Note: the PDK is modified. The flow below ran on ASAP7 with modified .lib files, in which the cells' delays, pin capacitances and power were randomly rescaled. The results are therefore not those of the original ASAP7. The other PDK files (.lef, .gds, wire RC) are unchanged.

## src/rtl/hs_sync_rx.sv

```systemverilog
// hs_sync_rx -- destination side of a four-phase req/ack clock-domain crossing.
//
// The source raises SRC_REQ with SRC_DATA held stable; the request level is
// synchronised into CLKB, the data word is captured once, offered downstream
// on DST_VALID/DST_READY, and acknowledged back with the SRC_ACK level. A new
// capture is only allowed after the request has been seen low again.
//
// Ports
//   CLKB       in   destination clock, rising edge
//   RST        in   asynchronous reset, active low
//   SRC_REQ    in   source request level (asynchronous to CLKB)
//   SRC_DATA   in   source data word (not synchronised, sampled on capture)
//   DST_READY  in   downstream consumer ready
//   DST_DATA   out  captured data word
//   DST_VALID  out  DST_DATA valid
//   SRC_ACK    out  acknowledge level back to the source domain
//   PROTO_ERR  out  sticky flag: request withdrawn before acknowledge
//   XFER_CNT   out  completed transfer count, wraps at 256
module hs_sync_rx #(
    parameter int unsigned NUM_STAGES = 2,   // legal range 2..4
    parameter int unsigned BUS_WIDTH  = 8
) (
    input  logic                 CLKB,
    input  logic                 RST,
    input  logic                 SRC_REQ,
    input  logic [BUS_WIDTH-1:0] SRC_DATA,
    input  logic                 DST_READY,
    output logic [BUS_WIDTH-1:0] DST_DATA,
    output logic                 DST_VALID,
    output logic                 SRC_ACK,
    output logic                 PROTO_ERR,
    output logic [7:0]           XFER_CNT
);

    typedef enum logic [1:0] {
        IDLE  = 2'b00,
        VALID = 2'b01,
        ACK   = 2'b10
    } state_t;

    state_t                 state_q, state_nxt;
    logic [NUM_STAGES-1:0]  req_sync;
    logic                   req_s;

    logic [BUS_WIDTH-1:0]   data_nxt;
    logic                   valid_nxt;
    logic                   ack_nxt;
    logic                   err_nxt;
    logic [7:0]             cnt_nxt;

    // Request synchroniser; only the last stage is used by the logic.
    always_ff @(posedge CLKB or negedge RST) begin
        if (!RST) begin
            req_sync <= '0;
        end else begin
            req_sync <= {req_sync[NUM_STAGES-2:0], SRC_REQ};
        end
    end

    assign req_s = req_sync[NUM_STAGES-1];

    // State and all outputs registered together so no input reaches an
    // output combinationally.
    always_ff @(posedge CLKB or negedge RST) begin
        if (!RST) begin
            state_q   <= IDLE;
            DST_DATA  <= '0;
            DST_VALID <= 1'b0;
            SRC_ACK   <= 1'b0;
            PROTO_ERR <= 1'b0;
            XFER_CNT  <= '0;
        end else begin
            state_q   <= state_nxt;
            DST_DATA  <= data_nxt;
            DST_VALID <= valid_nxt;
            SRC_ACK   <= ack_nxt;
            PROTO_ERR <= err_nxt;
            XFER_CNT  <= cnt_nxt;
        end
    end

    always_comb begin
        state_nxt = state_q;
        data_nxt  = DST_DATA;
        valid_nxt = DST_VALID;
        ack_nxt   = SRC_ACK;
        err_nxt   = PROTO_ERR;
        cnt_nxt   = XFER_CNT;

        case (state_q)
            IDLE: begin
                // SRC_DATA is stable here because the source holds it while
                // its request is high, so no data synchroniser is needed.
                if (req_s) begin
                    data_nxt  = SRC_DATA;
                    valid_nxt = 1'b1;
                    state_nxt = VALID;
                end
            end

            VALID: begin
                // Early withdrawal is flagged but the held word is still
                // delivered and the handshake completes normally.
                if (!req_s) begin
                    err_nxt = 1'b1;
                end
                if (DST_READY) begin
                    valid_nxt = 1'b0;
                    ack_nxt   = 1'b1;
                    cnt_nxt   = XFER_CNT + 8'd1;
                    state_nxt = ACK;
                end
            end

            ACK: begin
                // Stay here until the request is seen low, so one request
                // level yields exactly one transfer.
                if (!req_s) begin
                    ack_nxt   = 1'b0;
                    state_nxt = IDLE;
                end
            end

            default: begin
                state_nxt = IDLE;
                ack_nxt   = 1'b0;
                valid_nxt = 1'b0;
            end
        endcase
    end

endmodule

```

## config.mk

```make
export PLATFORM = asap7
export DESIGN_NAME = hs_sync_rx
export DESIGN_NICKNAME = d
export VERILOG_FILES = /design/src/rtl/hs_sync_rx.sv
export SDC_FILE = /design/constraint.sdc
export NUM_CORES = 1
export LEC_CHECK = 0
export BUFFER_PORTS_ARGS = -buffer_cell BUFx2_ASAP7_75t_R
export CAP_MARGIN = 30
export CORE_MARGIN = 1
export CORE_UTILIZATION = 52
export CORNER = TC
export DETAILED_ROUTE_END_ITERATION = 6
export PLACE_DENSITY = 0.8
export SLEW_MARGIN = 30
export SYNTH_ARGS = -nofsm -noshare
export SYNTH_HDL_FRONTEND = slang
export SYNTH_SLANG_ARGS = --single-unit
export TC_NLDM_LIB_FILES = /design/modified/asap7sc7p5t_AO_RVT_TT_nldm_211120.lib /design/modified/asap7sc7p5t_INVBUF_RVT_TT_nldm_220122.lib /design/modified/asap7sc7p5t_OA_RVT_TT_nldm_211120.lib /design/modified/asap7sc7p5t_SIMPLE_RVT_TT_nldm_211120.lib /design/modified/asap7sc7p5t_SEQ_RVT_TT_nldm_220123.lib
```

## constraint.sdc

```tcl
# times in ps, capacitances in fF
create_clock -name CLKB -period 446 [get_ports CLKB]
set_input_delay 0 -clock CLKB [delete_from_list [all_inputs] [get_ports CLKB]]
set_output_delay 0 -clock CLKB [all_outputs]
set_load 0.5 [all_outputs]
```

## asap7_excerpts/config.mk

```make
# Some lines of asap7/config.mk
# The design's config.mk overrides what is set with ?=.
export DONT_USE_CELLS          = *x1p*_ASAP7* *xp*_ASAP7*
export DONT_USE_CELLS          += SDF* ICG*
export PLACE_DENSITY ?= 0.60
export MIN_ROUTING_LAYER       ?= M2
export MIN_CLK_ROUTING_LAYER   ?= M4
export MAX_ROUTING_LAYER       ?= M7
```

## asap7_excerpts/tech.lef

```lef
# Some lines of asap7/lef/asap7_tech_1x_201209.lef
LAYER M2
  TYPE ROUTING ;
  DIRECTION HORIZONTAL ;
  WIDTH 0.018 ;
  PITCH 0.045 0.036 ;
END M2
LAYER M3
  TYPE ROUTING ;
  DIRECTION VERTICAL ;
  PITCH 0.036 ;
  WIDTH 0.018 ;
END M3
LAYER M4
  TYPE ROUTING ;
  DIRECTION HORIZONTAL ;
  PITCH 0.048 ;
  WIDTH 0.024 ;
END M4
LAYER M5
  TYPE ROUTING ;
  DIRECTION VERTICAL ;
  PITCH 0.048 ;
  WIDTH 0.024 ;
END M5
LAYER M6
  TYPE ROUTING ;
  DIRECTION HORIZONTAL ;
  PITCH 0.064 ;
  WIDTH 0.032 ;
END M6
LAYER M7
  TYPE ROUTING ;
  DIRECTION VERTICAL ;
  PITCH 0.064 ;
  WIDTH 0.032 ;
  TYPE ROUTING ;
  DIRECTION VERTICAL ;
END M7
# Some lines of asap7/lef/asap7sc7p5t_28_R_1x_220121a.lef
SITE asap7sc7p5t
  CLASS CORE ;
  SIZE 0.054 BY 0.270 ;
END asap7sc7p5t
```

## asap7_excerpts/setRC.tcl

```tcl
# Some lines of asap7/setRC.tcl
# kohm/um and fF/um, for estimates until the routed wires are extracted.
set_layer_rc -layer M2 -resistance 4.62311E-02 -capacitance 1.84542E-01
set_layer_rc -layer M3 -resistance 3.63251E-02 -capacitance 1.53955E-01
set_layer_rc -layer M4 -resistance 2.03083E-02 -capacitance 1.89434E-01
set_layer_rc -layer M5 -resistance 1.93005E-02 -capacitance 1.71593E-01
set_layer_rc -layer M6 -resistance 1.18619E-02 -capacitance 1.76146E-01
set_layer_rc -layer M7 -resistance 1.25311E-02 -capacitance 1.47030E-01
set_wire_rc -signal -resistance 3.23151E-02 -capacitance 1.73323E-01
set_wire_rc -clock -resistance 5.13971E-02 -capacitance 1.44549E-01
```

## asap7_excerpts/modified/cells.lib

```liberty
/* Modified .lib (not the original ASAP7 values) */
/* Excerpt of the modified library that the flow read. It holds, for a selection of cell families,
   the type with the most instances after synthesis (run 1). Some cells of the worst setup path
   after layout (run 1) are included. Delay tables are given for some arcs of that path, cut to the
   rows and columns near its slews and loads. Of an arc's conditions, only those that set its delay
   on the path are kept. Further tables are examples, with their first few index points only. Units
   and nominal conditions, the same in each file, are given once. Everything else is left out. */
/* /design/modified/asap7sc7p5t_AO_RVT_TT_nldm_211120.lib (modified) */
library (asap7sc7p5t_AO_RVT_TT_nldm_211120) {
  delay_model : table_lookup;
  capacitive_load_unit (1,ff);
  leakage_power_unit : "1pW";
  time_unit : "1ps";
  voltage_unit : "1V";
  nom_voltage : 0.7;
  lu_table_template (delay_template_7x7_x1) {
    variable_1 : input_net_transition;
    variable_2 : total_output_net_capacitance;
  }
  cell (AO21x1_ASAP7_75t_R) {
    area : 0.08748;
    leakage_power () {
      value : 206.266;
    }
    pin (Y) {
      direction : output;
      function : "(A1 * A2) + (B)";
      timing () {
        related_pin : "A1";
        timing_sense : positive_unate;
        timing_type : combinational;
        cell_rise (delay_template_7x7_x1) {
          index_1 ("5, 10, 20");
          index_2 ("0.72, 1.44, 2.88");
          values ( \
            "14.1359, 16.9105, 21.9521", \
            "15.0752, 17.8484, 22.8854", \
            "16.8006, 19.5767, 24.6239" \
          );
        }
      }
    }
    pin (A1) {
      direction : input;
      capacitance : 0.500422;
    }
    pin (A2) {
      direction : input;
      capacitance : 0.513018;
    }
    pin (B) {
      direction : input;
      capacitance : 0.513663;
    }
  }
}
/* /design/modified/asap7sc7p5t_INVBUF_RVT_TT_nldm_220122.lib (modified) */
library (asap7sc7p5t_INVBUF_RVT_TT_nldm_211120) {
  lu_table_template (delay_template_7x7_x1) {
    variable_1 : input_net_transition;
    variable_2 : total_output_net_capacitance;
  }
  power_lut_template (power_template_7x7_x1) {
    variable_1 : input_transition_time;
    variable_2 : total_output_net_capacitance;
  }
  cell (BUFx2_ASAP7_75t_R) {
    area : 0.0729;
    leakage_power () {
      value : 242.838;
    }
    pin (Y) {
      direction : output;
      function : "A";
      timing () {
        related_pin : "A";
        timing_sense : positive_unate;
        timing_type : combinational;
        cell_rise (delay_template_7x7_x1) {
          index_1 ("5, 10");
          index_2 ("1.44, 2.88, 5.76");
          values ( \
            "25.0231, 29.9223, 38.7506", \
            "27.6498, 32.446, 41.4361" \
          );
        }
      }
    }
    pin (A) {
      direction : input;
      capacitance : 0.45948;
    }
  }
  cell (INVx1_ASAP7_75t_R) {
    area : 0.04374;
    leakage_power () {
      value : 49.624;
    }
    pin (Y) {
      direction : output;
      function : "!A";
      timing () {
        related_pin : "A";
        timing_sense : negative_unate;
        timing_type : combinational;
        cell_rise (delay_template_7x7_x1) {
          index_1 ("5, 10, 20");
          index_2 ("0.72, 1.44");
          values ( \
            "7.04529, 10.0381", \
            "8.87335, 11.8482", \
            "11.8251, 15.574" \
          );
        }
      }
      internal_power () {
        related_pin : "A";
        rise_power (power_template_7x7_x1) {
          index_1 ("5, 10, 20");
          index_2 ("0.72, 1.44");
          values ( \
            "0.108203, 0.111034", \
            "0.103451, 0.106122", \
            "0.101785, 0.103473" \
          );
        }
      }
    }
    pin (A) {
      direction : input;
      capacitance : 0.51454;
    }
  }
}
/* /design/modified/asap7sc7p5t_OA_RVT_TT_nldm_211120.lib (modified) */
library (asap7sc7p5t_OA_RVT_TT_nldm_211120) {
  lu_table_template (delay_template_7x7_x1) {
    variable_1 : input_net_transition;
    variable_2 : total_output_net_capacitance;
  }
  cell (OAI21x1_ASAP7_75t_R) {
    area : 0.11664;
    leakage_power () {
      value : 182.111;
    }
    pin (Y) {
      direction : output;
      function : "(!A1 * !A2) + (!B)";
      timing () {
        related_pin : "A1";
        timing_sense : negative_unate;
        timing_type : combinational;
        cell_rise (delay_template_7x7_x1) {
          index_1 ("5, 10");
          index_2 ("0.72, 1.44");
          values ( \
            "8.47191, 10.8087", \
            "9.71585, 12.0761" \
          );
        }
      }
    }
    pin (A1) {
      direction : input;
      capacitance : 0.756432;
    }
    pin (A2) {
      direction : input;
      capacitance : 0.647698;
    }
    pin (B) {
      direction : input;
      capacitance : 0.850469;
    }
  }
}
/* /design/modified/asap7sc7p5t_SIMPLE_RVT_TT_nldm_211120.lib (modified) */
library (asap7sc7p5t_SIMPLE_RVT_TT_nldm_211120) {
  lu_table_template (delay_template_7x7_x1) {
    variable_1 : input_net_transition;
    variable_2 : total_output_net_capacitance;
  }
  power_lut_template (power_template_7x7_x1) {
    variable_1 : input_transition_time;
    variable_2 : total_output_net_capacitance;
  }
  cell (AND3x1_ASAP7_75t_R) {
    area : 0.08748;
    leakage_power () {
      value : 137.034;
    }
    pin (Y) {
      direction : output;
      function : "(A * B * C)";
      timing () {
        related_pin : "A";
        timing_sense : positive_unate;
        timing_type : combinational;
        cell_rise (delay_template_7x7_x1) {
          index_1 ("5, 10, 20");
          index_2 ("0.72, 1.44, 2.88");
          values ( \
            "18.1797, 21.319, 26.688", \
            "19.2552, 22.4338, 27.7411", \
            "21.634, 24.7213, 30.0809" \
          );
        }
      }
    }
    pin (A) {
      direction : input;
      capacitance : 0.483599;
    }
    pin (B) {
      direction : input;
      capacitance : 0.453472;
    }
    pin (C) {
      direction : input;
      capacitance : 0.452878;
    }
  }
  cell (NAND2x1_ASAP7_75t_R) {
    area : 0.08748;
    leakage_power () {
      value : 96.7096;
    }
    pin (Y) {
      direction : output;
      function : "(!A) + (!B)";
      timing () {
        related_pin : "A";
        timing_sense : negative_unate;
        timing_type : combinational;
        cell_rise (delay_template_7x7_x1) {
          index_1 ("5, 10");
          index_2 ("0.72, 1.44");
          values ( \
            "15.1506, 19.4783", \
            "17.655, 22.1248" \
          );
        }
      }
    }
    pin (A) {
      direction : input;
      capacitance : 0.792146;
    }
    pin (B) {
      direction : input;
      capacitance : 0.792265;
    }
  }
  cell (NOR2x1_ASAP7_75t_R) {
    area : 0.08748;
    leakage_power () {
      value : 137.045;
    }
    pin (Y) {
      direction : output;
      function : "(!A * !B)";
      timing () {
        related_pin : "A";
        timing_sense : negative_unate;
        timing_type : combinational;
        cell_rise (delay_template_7x7_x1) {
          index_1 ("5, 10");
          index_2 ("0.72, 1.44, 2.88");
          values ( \
            "10.8255, 14.098, 20.545", \
            "12.5793, 15.8777, 22.3581" \
          );
        }
      }
    }
    pin (A) {
      direction : input;
      capacitance : 0.911238;
    }
    pin (B) {
      direction : input;
      capacitance : 0.925634;
    }
  }
  cell (OR2x2_ASAP7_75t_R) {
    area : 0.08748;
    pin (Y) {
      direction : output;
      function : "(A) + (B)";
      timing () {
        related_pin : "A";
        timing_sense : positive_unate;
        timing_type : combinational;
        cell_fall (delay_template_7x7_x1) {
          index_1 ("20, 40, 80");
          index_2 ("1.44, 2.88, 5.76");
          values ( \
            "38.9952, 43.8939, 52.0254", \
            "45.6412, 50.5811, 58.802", \
            "55.3805, 60.6124, 69.0753" \
          );
        }
      }
    }
    pin (A) {
      direction : input;
      capacitance : 0.532053;
    }
    pin (B) {
      direction : input;
      capacitance : 0.546802;
    }
  }
  cell (OR5x1_ASAP7_75t_R) {
    area : 0.11664;
    leakage_power () {
      value : 71.4446;
    }
    pin (Y) {
      direction : output;
      function : "(A) + (B) + (C) + (D) + (E)";
      timing () {
        related_pin : "E";
        timing_sense : positive_unate;
        timing_type : combinational;
        cell_fall (delay_template_7x7_x1) {
          index_1 ("10, 20, 40, 80");
          index_2 ("0.72, 1.44, 2.88, 5.76");
          values ( \
            "66.538, 73.0029, 83.4218, 100.383", \
            "69.2332, 75.7055, 86.1157, 103.075", \
            "73.8529, 80.3448, 90.7404, 107.697", \
            "80.7844, 87.3965, 97.9371, 115.05" \
          );
        }
      }
    }
    pin (A) {
      direction : input;
      capacitance : 0.542494;
    }
    pin (B) {
      direction : input;
      capacitance : 0.49315;
    }
    pin (C) {
      direction : input;
      capacitance : 0.491406;
    }
    pin (D) {
      direction : input;
      capacitance : 0.492068;
    }
    pin (E) {
      direction : input;
      capacitance : 0.531241;
    }
  }
  cell (TIEHIx1_ASAP7_75t_R) {
    area : 0.04374;
    leakage_power () {
      value : 1.3854;
    }
    pin (H) {
      direction : output;
      function : "1";
    }
  }
  cell (XNOR2x1_ASAP7_75t_R) {
    area : 0.17496;
    pin (Y) {
      direction : output;
      function : "(A * B) + (!A * !B)";
      timing () {
        related_pin : "B";
        timing_sense : negative_unate;
        timing_type : combinational;
        when : "!A";
        cell_rise (delay_template_7x7_x1) {
          index_1 ("20, 40");
          index_2 ("0.72, 1.44");
          values ( \
            "18.3049, 22.3993", \
            "22.9847, 27.8477" \
          );
        }
      }
    }
    pin (A) {
      direction : input;
      capacitance : 1.3828;
    }
    pin (B) {
      direction : input;
      capacitance : 1.37988;
    }
  }
  cell (XNOR2x2_ASAP7_75t_R) {
    area : 0.16038;
    leakage_power () {
      value : 276.748;
    }
    pin (Y) {
      direction : output;
      function : "(A * B) + (!A * !B)";
      internal_power () {
        related_pin : "B";
        when : "!A";
        rise_power (power_template_7x7_x1) {
          index_1 ("5, 10, 20");
          index_2 ("1.44, 2.88");
          values ( \
            "0.367268, 0.373147", \
            "0.364299, 0.369934", \
            "0.359926, 0.365561" \
          );
        }
      }
    }
    pin (A) {
      direction : input;
      capacitance : 0.885116;
    }
    pin (B) {
      direction : input;
      capacitance : 0.855717;
    }
  }
}
/* /design/modified/asap7sc7p5t_SEQ_RVT_TT_nldm_220123.lib (modified) */
library (asap7sc7p5t_SEQ_RVT_TT_nldm_220123) {
  lu_table_template (delay_template_7x7) {
    variable_1 : input_net_transition;
    variable_2 : total_output_net_capacitance;
  }
  power_lut_template (passive_power_template_7x1) {
    variable_1 : input_transition_time;
  }
  cell (DFFASRHQNx1_ASAP7_75t_R) {
    area : 0.37908;
    leakage_power () {
      value : 481.887;
    }
    pin (QN) {
      direction : output;
      function : "IQN";
      timing () {
        related_pin : "CLK";
        timing_sense : non_unate;
        timing_type : rising_edge;
        cell_fall (delay_template_7x7) {
          index_1 ("20, 40, 80");
          index_2 ("1.44, 2.88, 5.76");
          values ( \
            "69.5386, 79.5368, 94.3115", \
            "75.7701, 85.7713, 100.55", \
            "84.8101, 94.8142, 109.597" \
          );
        }
      }
    }
    pin (CLK) {
      direction : input;
      capacitance : 0.472157;
      internal_power () {
        when : "(!D * !RESETN * !SETN * !QN)";
        rise_power (passive_power_template_7x1) {
          index_1 ("5, 10");
          values ( \
            "0.333767, 0.330135" \
          );
        }
      }
    }
    pin (D) {
      direction : input;
      capacitance : 0.572913;
    }
    pin (RESETN) {
      direction : input;
      capacitance : 0.754586;
    }
    pin (SETN) {
      direction : input;
      capacitance : 1.10104;
    }
    ff (IQN,IQNN) {
      clear : "!SETN";
      clocked_on : "CLK";
      next_state : "!D";
      preset : "!RESETN";
    }
  }
}
```

The following results are with the modified .lib, not the original.
* After elaboration in Yosys (flattened, before gate mapping)
Cells that the tools add are included.
Operators by class: reductions and logical operators 7, multiplexer cells 10, add/subtract/negate cells 1, equality and inequality tests 5, bitwise operators 3
Operator list (number):
- $reduce_and 3->1 | 3
- $add 8x1->8 const B | 1
- $mux 2 | 3
- $ne 2x2->1 const B | 3
- $pmux 1 s3 | 2
- $pmux 2 s3 | 1
- $reduce_and 2->1 | 3
- $mux 1 | 4
- $not 1->1 | 3
- $eq 2x1->1 const B | 1
- $eq 2x2->1 const B | 1
- $logic_not 2->1 | 1
Storage, ports and cells: logic and storage cells 33, output and inout port bits 19, bits of input ports 12, bits in registers 23

* Logic depth before layout (Yosys ltp)
Gate-level depths: netlist (run 1).
depth in word-level cells 3, depth in mapped cells 6, gate-level depth less buffers 4

* Worst setup path after synthesis (run 1)
No wires, ideal clock.
kind register -> register, start register XFER_CNT[0], end register XFER_CNT[7], arrival time 301.1 ps, data required time 415.3 ps, path slack 114.2 ps, buffers on the path 0, stages on the path, launching flop included 5, cells stage by stage DFFASRHQNx1 OR2x2 OR5x1 OR5x1 XNOR2x1
Between the ends: cells in the longest elaborated chain, start to end 1
RTL lines:
- start: declaration | RTL line 32 | output logic [7:0] XFER_CNT
- start signal: assignment | RTL line 78 | XFER_CNT <= cnt_nxt;
- $add 8x1->8 | RTL line 110 | cnt_nxt = XFER_CNT + 8'd1;
No other way between the ends. A chain may end at the register's enable or synchronous reset.

* Worst setup path after layout (run 1)
Same ends and word-level chain as after synthesis.

* The excerpt's cells in the synthesized netlist (run 1)
Instances and area:
- INVx1 | number 24, total area 1.050 um2
- DFFASRHQNx1 | number 23, total area 8.719 um2
- AO21x1 | number 9, total area 0.787 um2
- NOR2x1 | number 8, total area 0.700 um2
- XNOR2x2 | number 5, total area 0.802 um2
- BUFx2 | number 5, total area 0.364 um2
- AND3x1 | number 3, total area 0.262 um2
- OAI21x1 | number 2, total area 0.233 um2
- OR5x1 | number 2, total area 0.233 um2
- NAND2x1 | number 2, total area 0.175 um2
- OR2x2 | number 2, total area 0.175 um2
- XNOR2x1 | number 1, total area 0.175 um2
- TIEHIx1 | number 1, total area 0.044 um2
- types not in the excerpt (6) | number 10, total area 1.050 um2
- total | number 97, total area 14.770 um2

* Worst setup path after layout (run 1), arc by arc
Loads are pin plus wire capacitance. Wire resistance can move a delay away from a plain table lookup.
Start of the path: kind register -> register, launch clock arrival 70.5 ps
Arc by arc:
- DFFASRHQNx1 | timing arc CLK -> QN, edge in and out rise -> fall, wire delay to the input 0.0 ps, input transition 54.5 ps, load 2.66 fF, arc delay 87.4 ps, arrival at the output 158.0 ps
- OR2x2 | timing arc A -> Y, edge in and out fall -> fall, wire delay to the input 0.1 ps, input transition 40.6 ps, load 0.71 fF, arc delay 43.3 ps, arrival at the output 201.4 ps
- OR5x1 | timing arc E -> Y, edge in and out fall -> fall, wire delay to the input 0.1 ps, input transition 13.4 ps, load 4.19 fF, arc delay 91.7 ps, arrival at the output 293.1 ps
- OR5x1 | timing arc E -> Y, edge in and out fall -> fall, wire delay to the input 0.8 ps, input transition 61.1 ps, load 1.55 fF, arc delay 84.8 ps, arrival at the output 378.8 ps
- XNOR2x1 | timing arc B -> Y, edge in and out fall -> rise, wire delay to the input 0.1 ps, input transition 32.7 ps, load 0.69 fF, arc delay 21.1 ps, arrival at the output 400.0 ps
End of the path: arrival time 400.0 ps, data required time 495.8 ps, path slack 95.7 ps

The following results are with the modified .lib, not the original.
==> summary.txt, run 1 <==
Yosys
  – Leading area contributor after synthesis: DFFASRHQNx1
  – Cell Area, Synth: 14.8 um^2
  – Commonest cells in the synthesized netlist: INVx1 (24), DFFASRHQNx1 (23), AO21x1 (9)
  – Area contributors post-synth: DFFASRHQNx1 (59%), INVx1 (7.1%), XNOR2x2 (5.4%), AO21x1 (5.3%), NOR2x1 (4.7%)
  – Post-synthesis async set-or-reset flop share: 100%
  – Cell variety after synth: 19
  – Register area share after synthesis: 59.0%
  – Most instantiated library cell after synthesis: INVx1
  – Fraction of synthesized cell area taken by the top area cell type: 59.0%
  – Yosys Warn Count: 1
  – Avg Synthesized Cell Area: 0.152 um^2
  – Synth Flop Type: DFFASRHQNx1
  – Number of cells produced by synthesis: between 90 and 100
  – Count of state elements after synthesis: 23

Cells and area
  – Proportion of layout cells with a drive suffix above 1: 42.9%
  – Antenna diode count: 0
  – Area growth, synth to finish: 45.3%
  – Layout Nets: ~200

Route
  – Initial DRT Pass Iterations: 2
  – DRC violations left: 0
  – Post-DR wirelength/cell: 1.25 um
  – Via count: 1095
  – Number of nets still failing antenna checks after routing: 0
  – Via/cell ratio: 4.98
  – M3 wire length: 141 um
  – Number of DRC markers in iteration 0: 36
  – Length of routed wiring on M2: 90 um
  – Overall routed net length: roughly 270 um
  – Routed wire length on M4: 30 um

Die
  – Area enclosed by the die boundary: 53.7 um^2
  – I/O pin cnt: 31
  – Die Y-Extent: 7.33 um
  – Die Span X: about 7.3 um
  – Initial Utilization: 54.4%
  – Row count: 19
  – Core area: 27.1 um^2

Clocking
  – Root Buffer Master: BUFx2
  – Post-CTS resize count: 0
  – TritonCTS clock tree: built
  – Source-to-sink clock delay at the later pin of the worst-skew pair: 71 ps
  – Longest Clk Path Bufs: 2
  – CTS sink count: 23
  – CTS clock-pin slew for the worst setup and hold paths: 54 ps
  – Total clock buffers created by CTS: 3
  – Number of H-tree levels: 1

STA
  – Fmax: 2.86 GHz
  – Final setup skew: 5.66 ps
  – Number of setup violations in the final report: 0
  – Hold slack final: 18.8 ps
  – Setup repair after global routing missed its margin: false
  – Final hold violation count: 0
  – Min Tclk post-route: 350 ps
  – Transition at the pin with the smallest max-transition slack: 143 ps
  – Setup TNS: 0 ps
  – Final-report max-slew violation count: 0
  – Slew Limit Headroom: between 50% and 60%
  – Final period utilization: 78.5%

Critical path
  – Data required time of the worst path: between 400 and 500 ps
  – Worst Setup End Kind: flop
  – Maximum fanout along the worst path: 6
  – Arrival time of the worst setup path: 400 ps
  – Startpoint type of the worst setup path: flop
  – Worst setup path category: flop to flop

Pwr
  – Leakage power: approximately 20 nW
  – Pwr dens: 13000 nW/um^2
  – Max rail drop VDD: approximately 5.9 mV

GRT
  – Vias in the first global route: around 1100
  – Largest net degree at the start of global routing: 24
  – First-pass GRT wire length: ~460 um
  – Gr usage total: 6.79%
  – Sum of overflow across all layers after global routing: 0

Place
  – Final estimated routing congestion in global placement: 0.474
  – Total of buffers placed on input and output ports: 30
  – Detail Placement HPWL: 188 um

Outcome
  – Outcome: completed

Job
  – Number of violations of the max-capacitance limit: 0

Worst hold path
  – Worst min path class: input port to flop
## kinds of logic after synthesis
logic type / after synthesis / synth area share, %
XOR/XNOR: 6 / 6.61
AND/OR/NAND/NOR: 23 / 14.2
buffers and inverters: 29 / 9.58
other: 1 / 0.296
AO/OA/AOI/OAI: 15 / 10.3
flip-flops: 23 / 59.0
## area by class of cell
| cell class | count | area, um^2 |
|---|---|---|
| Tie cell | 23 | 1.01 |
| Tap cell | 38 | 1.11 |
| Timing Repair Buffer | 64 | 4.67 |
| Sequential cell | 23 | 8.72 |
| Clock buffer | 4 | 0.321 |
| Inverter | 24 | 1.05 |
| Multi-Input combinational cell | 44 | 4.59 |
| Fill cell | 143 | 5.69 |
## metal layers
layer / GRT usage (%) / vias to the layer above / part of all wire (%)
M7: 0 / - / 0
M6: 0 / 0 / 0
M5: 2.80 / 0 / 4.4
M4: 2.42 / 17 / 11
M3: 14.5 / 66 / 51
M2: 13.5 / 572 / 33
M1: - / 440 / -
## sequential cells by signal, summed over array words and instances, names as in the netlist
signal,flops
DST_DATA,8
XFER_CNT,8
req_sync,2
state_q,2
DST_VALID,1
PROTO_ERR,1
SRC_ACK,1
## repair_timing
action | in CTS | in global routing
endpoints found under the hold margin | 38 | 2
hold buffers | 32 | 2
setup buffers | 0 | 0
## layout by cell type, fill, tap and decap left out
| cell | instances |
|---|---|
| XNOR2x1 | 1 |
| OR2x2 | 2 |
| BUFx4 | 1 |
| NOR2x1 | 8 |
| BUFx2 | 67 |
| INVx1 | 24 |
| XNOR2x2 | 5 |
| DFFASRHQNx1 | 23 |
| AO21x1 | 9 |
| AO22x1 | 2 |
| OR5x1 | 2 |
| OR3x1 | 2 |
| AND3x1 | 3 |
| NAND2x1 | 2 |
| OR4x1 | 2 |
| OA211x2 | 1 |
| AO32x1 | 1 |
| TIEHIx1 | 23 |
| AND2x2 | 2 |
| OAI21x1 | 2 |
## power breakdown
group	switching [mW]	internal (mW)	total (mW)
Clock	0.0175	0.00903	0.0266
Sequential	0.0224	0.123	0.145
Combinational	0.0461	0.0617	0.108
Total	0.0861	0.194	0.280
## path summary, 6_finish.rpt
kind	from	to	slack, ps	depth (start not counted)
max	XFER_CNT[0]	XFER_CNT[7]	96	4
min	SRC_DATA[0]	DST_DATA[0]	19	5
min in group asynchronous	RST	DST_DATA[4]	20	4
max in group asynchronous	RST	DST_DATA[5]	392	4
max reg2reg	XFER_CNT[0]	XFER_CNT[7]	96	4
min reg2reg	req_sync[0]	req_sync[1]	49	1
## through the flow
| step | worst slack, ps | area [um^2] | power [mW] | instances | util (%) |
|---|---|---|---|---|---|
| 2_1_floorplan | 114 | 15.7 | 0.214 | 119 | - |
| 3_5_place_dp | 104 | 18.7 | 0.242 | 182 | 68.7 |
| 5_1_grt | 87.6 | 21.5 | 0.291 | 220 | 79.1 |
| 3_3_place_gp | 107 | 18.7 | 0.239 | 182 | 68.7 |
| 4_1_cts | 95.2 | 21.3 | 0.280 | 218 | 78.5 |
| 6_report | 95.7 | 21.5 | 0.280 | 220 | 79.1 |
## critical path, cell delays in order, from the launching register on
cell and delay (ps):
DFFASRHQNx1 87, OR2x2 43, OR5x1 92, OR5x1 85
XNOR2x1 21
Power figures use the tool's default switching activity.
==> run 2: changes to the inputs <==
Clock period 446 ps to 330 ps, I/O delays scaled along.
The following results are with the modified .lib, not the original.
==> run 2 against run 1 <==
Net effect: clock skew shrank 1.1 ps; die area is the same; setup slack lost 87 ps; largest power group unchanged; wire length shrank 1.1%; clock power grew 35%; final cell count grew 1.8%; non-clock buffer count grew 4; sequential share of layout area shrank 0.68 points; fmax grew 9.0%; first-iteration DRC count shrank 36%; clock-buffer cell count is the same; hold slack lost 16 ps.
==> summary.txt, run 2 (synthesis gave the netlist of run 1 again) <==
Outcome
  – Outcome: completed (unchanged)

Critical path
  – Critical Path Source: XFER_CNT[1] (was XFER_CNT[0])
  – CP delay by family, top: simple AND/OR/NAND/NOR gates (unchanged)
  – Critical path, cell by cell: OR2x2 -> OR5x1 -> OR5x1 -> XNOR2x1 (unchanged)
  – Startpoint type of the worst setup path: flop (unchanged)
  – CP endpoint: XFER_CNT[7] (unchanged)
  – Worst Setup End Kind: flop (unchanged)
  – Reg-to-Reg End: XFER_CNT[7] (unchanged)
  – Crit path largest cell delay: 82 ps (was 92 ps)
  – Worst setup path category: flop to flop (unchanged)
  – WP depth: 4 (unchanged)
  – Worst path bufs/invs: 0 (unchanged)
  – Maximum fanout along the worst path: 5 (was 6)
  – Data required time of the worst path: 381 ps (was 496 ps)
  – Slowest stage cell on the critical path: OR5x1 (unchanged)
  – R2R setup slack: 9 ps (was 96 ps)
  – R2r worst-path depth: 4 (unchanged)
  – Most common cell on crit path: OR5x1 (unchanged)
  – Reg2Reg Launch Point: XFER_CNT[1] (was XFER_CNT[0])
  – Arrival time of the worst setup path: 372 ps (was 400 ps)

Cells and area
  – Final instance area: 21.8 um^2 (was 21.5 um^2)
  – Commonest non-fill, non-tap cells in the layout: BUFx2 (66), INVx1 (24), DFFASRHQNx1 (23), TIEHIx1 (23), AO21x1 (9) (was BUFx2 (67), INVx1 (24), DFFASRHQNx1 (23), TIEHIx1 (23), AO21x1 (9))
  – Regs by FF count: DST_DATA x8, XFER_CNT x8 (unchanged)
  – Antenna diode count: 0 (unchanged)
  – Commonest non-fill, non-tap cell in the layout: BUFx2 (unchanged)
  – Proportion of layout cells with a drive suffix above 1: 44.1% (was 42.9%)
  – Number of fillers in the final layout: 139 (was 143)
  – Layout Nets: 199 (was 195)
  – Area growth, synth to finish: 47.8% (was 45.3%)

GRT
  – Sum of overflow across all layers after global routing: 0 (unchanged)
  – First-pass GRT wire length: 462 um (was 459 um)
  – Gr usage total: 6.92% (was 6.79%)
  – Vias in the first global route: 1132 (was 1089)
  – Largest net degree at the start of global routing: 24 (unchanged)

Clocking
  – TritonCTS clock tree: built (unchanged)
  – Post-CTS resize count: 0 (unchanged)
  – Root Buffer Master: BUFx2 (unchanged)
  – Number of H-tree levels: 1 (unchanged)
  – Longest Clk Path Bufs: 2 (unchanged)
  – Source-to-sink clock delay at the later pin of the worst-skew pair: 70 ps (was 71 ps)
  – CTS sink count: 23 (unchanged)
  – Total clock buffers created by CTS: 3 (unchanged)
  – CTS clock-pin slew for the worst setup and hold paths: 53 ps (was 54 ps)

Route
  – Number of DRC markers in iteration 0: 23 (was 36)
  – Number of nets still failing antenna checks after routing: 0 (unchanged)
  – DRC violations left: 0 (unchanged)
  – Uppermost metal layer occupied by signal nets: M5 (unchanged)
  – Initial DRT Pass Iterations: 2 (unchanged)
  – M3 wire length: 136 um (was 141 um)
  – Routed wire length on M4: 29 um (was 30 um)
  – Via/cell ratio: 4.97 (was 4.98)
  – Via count: 1114 (was 1095)
  – Length of routed wiring on M2: 88 um (was 90 um)
  – Overall routed net length: 271 um (was 274 um)
  – Post-DR wirelength/cell: 1.21 um (was 1.25 um)

Worst hold path
  – Worst min path class: input port to flop (unchanged)

STA
  – Setup TNS: 0 ps (unchanged)
  – Final setup skew: 4.54 ps (was 5.66 ps)
  – Final hold violation count: 0 (unchanged)
  – Slew Limit Headroom: 55.4% (about the same)
  – Final period utilization: 97.4% (was 78.5%)
  – Setup repair after global routing missed its margin: false (unchanged)
  – Number of setup violations in the final report: 0 (unchanged)
  – Final-report max-slew violation count: 0 (unchanged)
  – Fmax: 3.11 GHz (was 2.86 GHz)
  – Transition at the pin with the smallest max-transition slack: 143 ps (about the same)
  – Min Tclk post-route: 321 ps (was 350 ps)

Die
  – Row count: 19 (unchanged)
  – Area enclosed by the die boundary: 53.7 um^2 (unchanged)
  – Die Span X: 7.33 um (unchanged)
  – Die Y-Extent: 7.33 um (unchanged)
  – Core area: 27.1 um^2 (unchanged)
  – Initial Utilization: 54.4% (unchanged)
  – I/O pin cnt: 31 (unchanged)

Pwr
  – Pwr dens: 17700 nW/um^2 (was 13000 nW/um^2)
  – Max rail drop VDD: 9.65 mV (was 5.94 mV)
  – Leakage power: 21.6 nW (was 20.6 nW)

Place
  – Placed cell area: 19.1 um^2 (was 18.7 um^2)
  – Total of buffers placed on input and output ports: 30 (unchanged)
  – Final estimated routing congestion in global placement: 0.488 (was 0.474)
  – Detail Placement HPWL: 186 um (was 188 um)

Job
  – Number of violations of the max-capacitance limit: 0 (unchanged)
## run 2: changes by cell type in the layout (fill, tap and decap cells not counted), sizes merged
cell,previous run,this run
BUF,68,72
## run 2: how the worst min path moves through the flow
| stage | from | endpoint | depth (start not counted) |
|---|---|---|---|
| after CTS | DST_READY | state_q[1] | 4 |
| after global placement | SRC_REQ | req_sync[0] | 1 |
| after detailed placement | SRC_REQ | req_sync[0] | 1 |
| after global routing | DST_READY | state_q[1] | 4 |
| after floorplan | RST | DST_DATA[0] | 0 |
| final | DST_READY | state_q[1] | 4 |
## run 2: repair_timing
item / 4_1_cts / 5_1_grt
setup buffers: 0 / 0
endpoints found under the setup margin: 0 / 0
hold buffers: 32 / 1
endpoints found under the hold margin: 38 / 1
## run 2: layout make-up
type                            count  area (um^2)  share of cell area [%]
Sequential cell                    23         8.72                    39.9
Timing Repair Buffer               68         5.03                    23.0
Multi-Input combinational cell     44         4.59                    21.0
Tap cell                           38         1.11                    5.08
Inverter                           24         1.05                    4.81
Tie cell                           23         1.01                    4.61
Clock buffer                        4        0.321                    1.47
## run 2: stage by stage
step                      util [%]  hold WS [ps]  worst slack, ps  instances  power, mW
after floorplan                  -         -23.3             1.77        119      0.289
after global placement        70.4          11.9             18.4        187      0.333
after detailed placement      70.4          12.2             16.5        187      0.336
after CTS                     80.1          1.58             9.35        223      0.387
after global routing          80.4         0.220             2.09        224      0.403
final                         80.4          2.82             8.53        224      0.386
## run 2: worst register-to-register path: cells and delay by family (launching register included)
kind	cells	stage delay, ps
and+or+nand+nor	3	205
DFF	1	76
xor gates and xnor gates	1	21
## run 2: where the power goes
part,internal (mW),leakage [nW],switching [mW]
Clock,0.0122,0.577,0.0235
Combinational,0.0907,14.2,0.0702
Sequential,0.166,6.83,0.0232
Total,0.269,21.6,0.117
## run 2: routing by layer
metal,global-route usage (%),vias up
M1,-,448
M5,3.29,0
M4,2.98,19
M2,14.1,586
M3,13.8,61
M6,0,0
M7,0,-
==> run 3: changes to the inputs <==
Settings changed: CORE_ASPECT_RATIO set to 1.4.
The following results are with the modified .lib, not the original.
==> run 3 against run 2 <==
Net effect: sequential power about the same; first-iteration DRC count shrank 35%; die area rose by 0.57%; clock-buffer cell count fell by 1; critical path type unchanged; register-to-register slack got worse by 5 ps; flip-flop and latch count did not move; core utilization fell by 0.23 points; combinational power rose by 2%; highest routed layer unchanged; largest cell class unchanged; sequential share of layout area is 0.40 points lower; wire length grew 8.1%; total power rose by 0.85%; setup slack worse by 5.4 ps.
==> summary.txt, run 3 (synthesis gave the netlist of run 1 again) <==
Cells and area
  – Layout Nets: 199 (unchanged)
  – Commonest non-fill, non-tap cells in the layout: BUFx2 (65), INVx1 (24), DFFASRHQNx1 (23), TIEHIx1 (23), AO21x1 (9) (was BUFx2 (66), INVx1 (24), DFFASRHQNx1 (23), TIEHIx1 (23), AO21x1 (9))
  – Area growth, synth to finish: 49.3% (was 47.8%)
  – Fin cells: 232 (was 224)
  – Proportion of layout cells with a drive suffix above 1: 44.1% (unchanged)
  – Final instance area: 22.0 um^2 (was 21.8 um^2)
  – Regs by FF count: DST_DATA x8, XFER_CNT x8 (unchanged)
  – Commonest non-fill, non-tap cell in the layout: BUFx2 (unchanged)
  – Number of fillers in the final layout: 136 (was 139)
  – Antenna diode count: 0 (unchanged)

Pwr
  – Max rail drop VDD: 8.52 mV (was 9.65 mV)
  – Net switching power of the design: 122 uW (was 117 uW)
  – Internal Dissipation: 268 uW (was 269 uW)
  – Total power after layout: 389 uW (was 386 uW)
  – Sw Share: 31.3% (was 30.3%)
  – Share of power burned in combinational logic: 42.4% (was 41.7%)
  – Flop pwr share: 49.0% (was 49.1%)
  – Leakage power: 21.5 nW (was 21.6 nW)
  – Pwr dens: 17700 nW/um^2 (about the same)
  – Proportion of power drawn by the clock network: 8.6% (was 9.3%)

Clocking
  – Post-CTS resize count: 0 (unchanged)
  – CTS clock-pin slew for the worst setup and hold paths: 55 ps (was 53 ps)
  – TritonCTS clock tree: built (unchanged)
  – Source-to-sink clock delay at the later pin of the worst-skew pair: 70 ps (about the same)
  – Root Buffer Master: BUFx2 (unchanged)
  – CTS sink count: 23 (unchanged)
  – Longest Clk Path Bufs: 2 (unchanged)
  – Total clock buffers created by CTS: 3 (unchanged)
  – Number of H-tree levels: 1 (unchanged)

Die
  – Die Y-Extent: 8.31 um (was 7.33 um)
  – Die Span X: 6.50 um (was 7.33 um)
  – Initial Utilization: 53.7% (was 54.4%)
  – Core area: 27.5 um^2 (was 27.1 um^2)
  – I/O pin cnt: 31 (unchanged)
  – Row count: 23 (was 19)
  – Area enclosed by the die boundary: 54.0 um^2 (was 53.7 um^2)

STA
  – Fmax: 3.06 GHz (was 3.11 GHz)
  – Final-report max-slew violation count: 0 (unchanged)
  – Hold slack final: 1.86 ps (was 2.82 ps)
  – Number of setup violations in the final report: 0 (unchanged)
  – Slew Limit Headroom: 55.6% (was 55.4%)
  – Final setup skew: 4.96 ps (was 4.54 ps)
  – Final hold violation count: 0 (unchanged)
  – Min Tclk post-route: 327 ps (was 321 ps)
  – Final period utilization: 99.0% (was 97.4%)
  – Transition at the pin with the smallest max-transition slack: 142 ps (was 143 ps)

Critical path
  – Worst setup path category: flop to flop (unchanged)
  – Worst Setup End Kind: flop (unchanged)
  – Arrival time of the worst setup path: 377 ps (was 372 ps)
  – Startpoint type of the worst setup path: flop (unchanged)
  – Maximum fanout along the worst path: 5 (unchanged)
  – Data required time of the worst path: 381 ps (about the same)

Place
  – Total of buffers placed on input and output ports: 30 (unchanged)
  – Placed cell area: 19.3 um^2 (was 19.1 um^2)
  – Detail Placement HPWL: 193 um (was 186 um)
  – # placed instances: 195 (was 187)
  – Final estimated routing congestion in global placement: 0.482 (was 0.488)

Route
  – DRC violations left: 0 (unchanged)
  – Via/cell ratio: 4.81 (was 4.97)
  – Post-DR wirelength/cell: 1.26 um (was 1.21 um)
  – Routed wire length on M4: 25 um (was 29 um)
  – Via count: 1115 (was 1114)
  – Number of nets still failing antenna checks after routing: 0 (unchanged)
  – Overall routed net length: 293 um (was 271 um)
  – M3 wire length: 158 um (was 136 um)
  – Number of DRC markers in iteration 0: 15 (was 23)
  – Length of routed wiring on M2: 96 um (was 88 um)
  – Uppermost metal layer occupied by signal nets: M5 (unchanged)
  – Initial DRT Pass Iterations: 2 (unchanged)

Worst hold path
  – Worst min path class: input port to flop (unchanged)

Job
  – Number of violations of the max-capacitance limit: 0 (unchanged)

GRT
  – Gr usage total: 7.10% (was 6.92%)
  – First-pass GRT wire length: 490 um (was 462 um)
  – Largest net degree at the start of global routing: 24 (unchanged)
  – Sum of overflow across all layers after global routing: 0 (unchanged)
  – Vias in the first global route: 1109 (was 1132)

Outcome
  – Outcome: completed (unchanged)
-- run 3: cell count changes in the layout (fill, tap and decap cells not counted), sizes merged --
cell | previous run | this run
BUF | 72 | 71
INV | 24 | 25
-- run 3: worst max-delay path, cell delays in order, from the launching register on --
cell and delay [ps]:
DFFASRHQNx1 78, OR2x2 40, OR5x1 84, OR5x1 84
XNOR2x1 21
-- run 3: path summary, 6_finish.rpt --
check | startpoint | slack (ps) | endpoint | cells past startpoint
hold reg to reg | req_sync[0] | 50 | req_sync[1] | 1
setup / recovery | XFER_CNT[0] | 3 | XFER_CNT[7] | 4
hold / removal | DST_READY | 2 | state_q[1] | 4
max in group asynchronous | RST | 277 | XFER_CNT[1] | 4
setup reg to reg | XFER_CNT[0] | 3 | XFER_CNT[7] | 4
min in group asynchronous | RST | 20 | DST_DATA[1] | 4
-- run 3: what timing repair did --
item                       in CTS  in global routing
hold buffers                   32                  0
setup buffers                   0                  1
setup endpoints to repair       0                  1
hold endpoints to repair       38                  0
-- run 3: power by group through the flow --
stage	clock, mW	combinational (mW)	sequential, mW
after floorplan	0	0.0955	0.193
after global placement	0	0.140	0.192
after detailed placement	0	0.142	0.194
after CTS	0.0337	0.162	0.190
after global routing	0.0362	0.174	0.193
final	0.0333	0.165	0.191
-- run 3: area by class of cell --
cell class	instances	area [um^2]	area share, %
inverters	24	1.05	4.76
well taps	46	1.34	6.08
tie cells	23	1.01	4.56
clock buffers	3	0.219	0.992
multi-input cells	44	4.59	20.8
repair buffers	68	5.04	22.9
clock inverters	1	0.0729	0.331
flip-flops and latches	23	8.72	39.6
-- run 3: routing by layer --
layer | vias up | GRT usage (%)
M1 | 449 | -
M2 | 589 | 14.4
M3 | 64 | 15.7
M4 | 13 | 1.72
M5 | 0 | 2.53
M6 | 0 | 0
M7 | - | 0
-- run 3: metrics by stage --
step / utilization [%] / worst slack [ps] / setup TNS, ps
3_5_place_dp: 70.3 / 13.2 / 0
2_1_floorplan: - / 1.77 / 0
4_1_cts: 79.9 / 5.68 / 0
3_3_place_gp: 70.3 / 18.3 / 0
5_1_grt: 80.2 / -0.583 / -0.583
6_report: 80.2 / 3.15 / 0
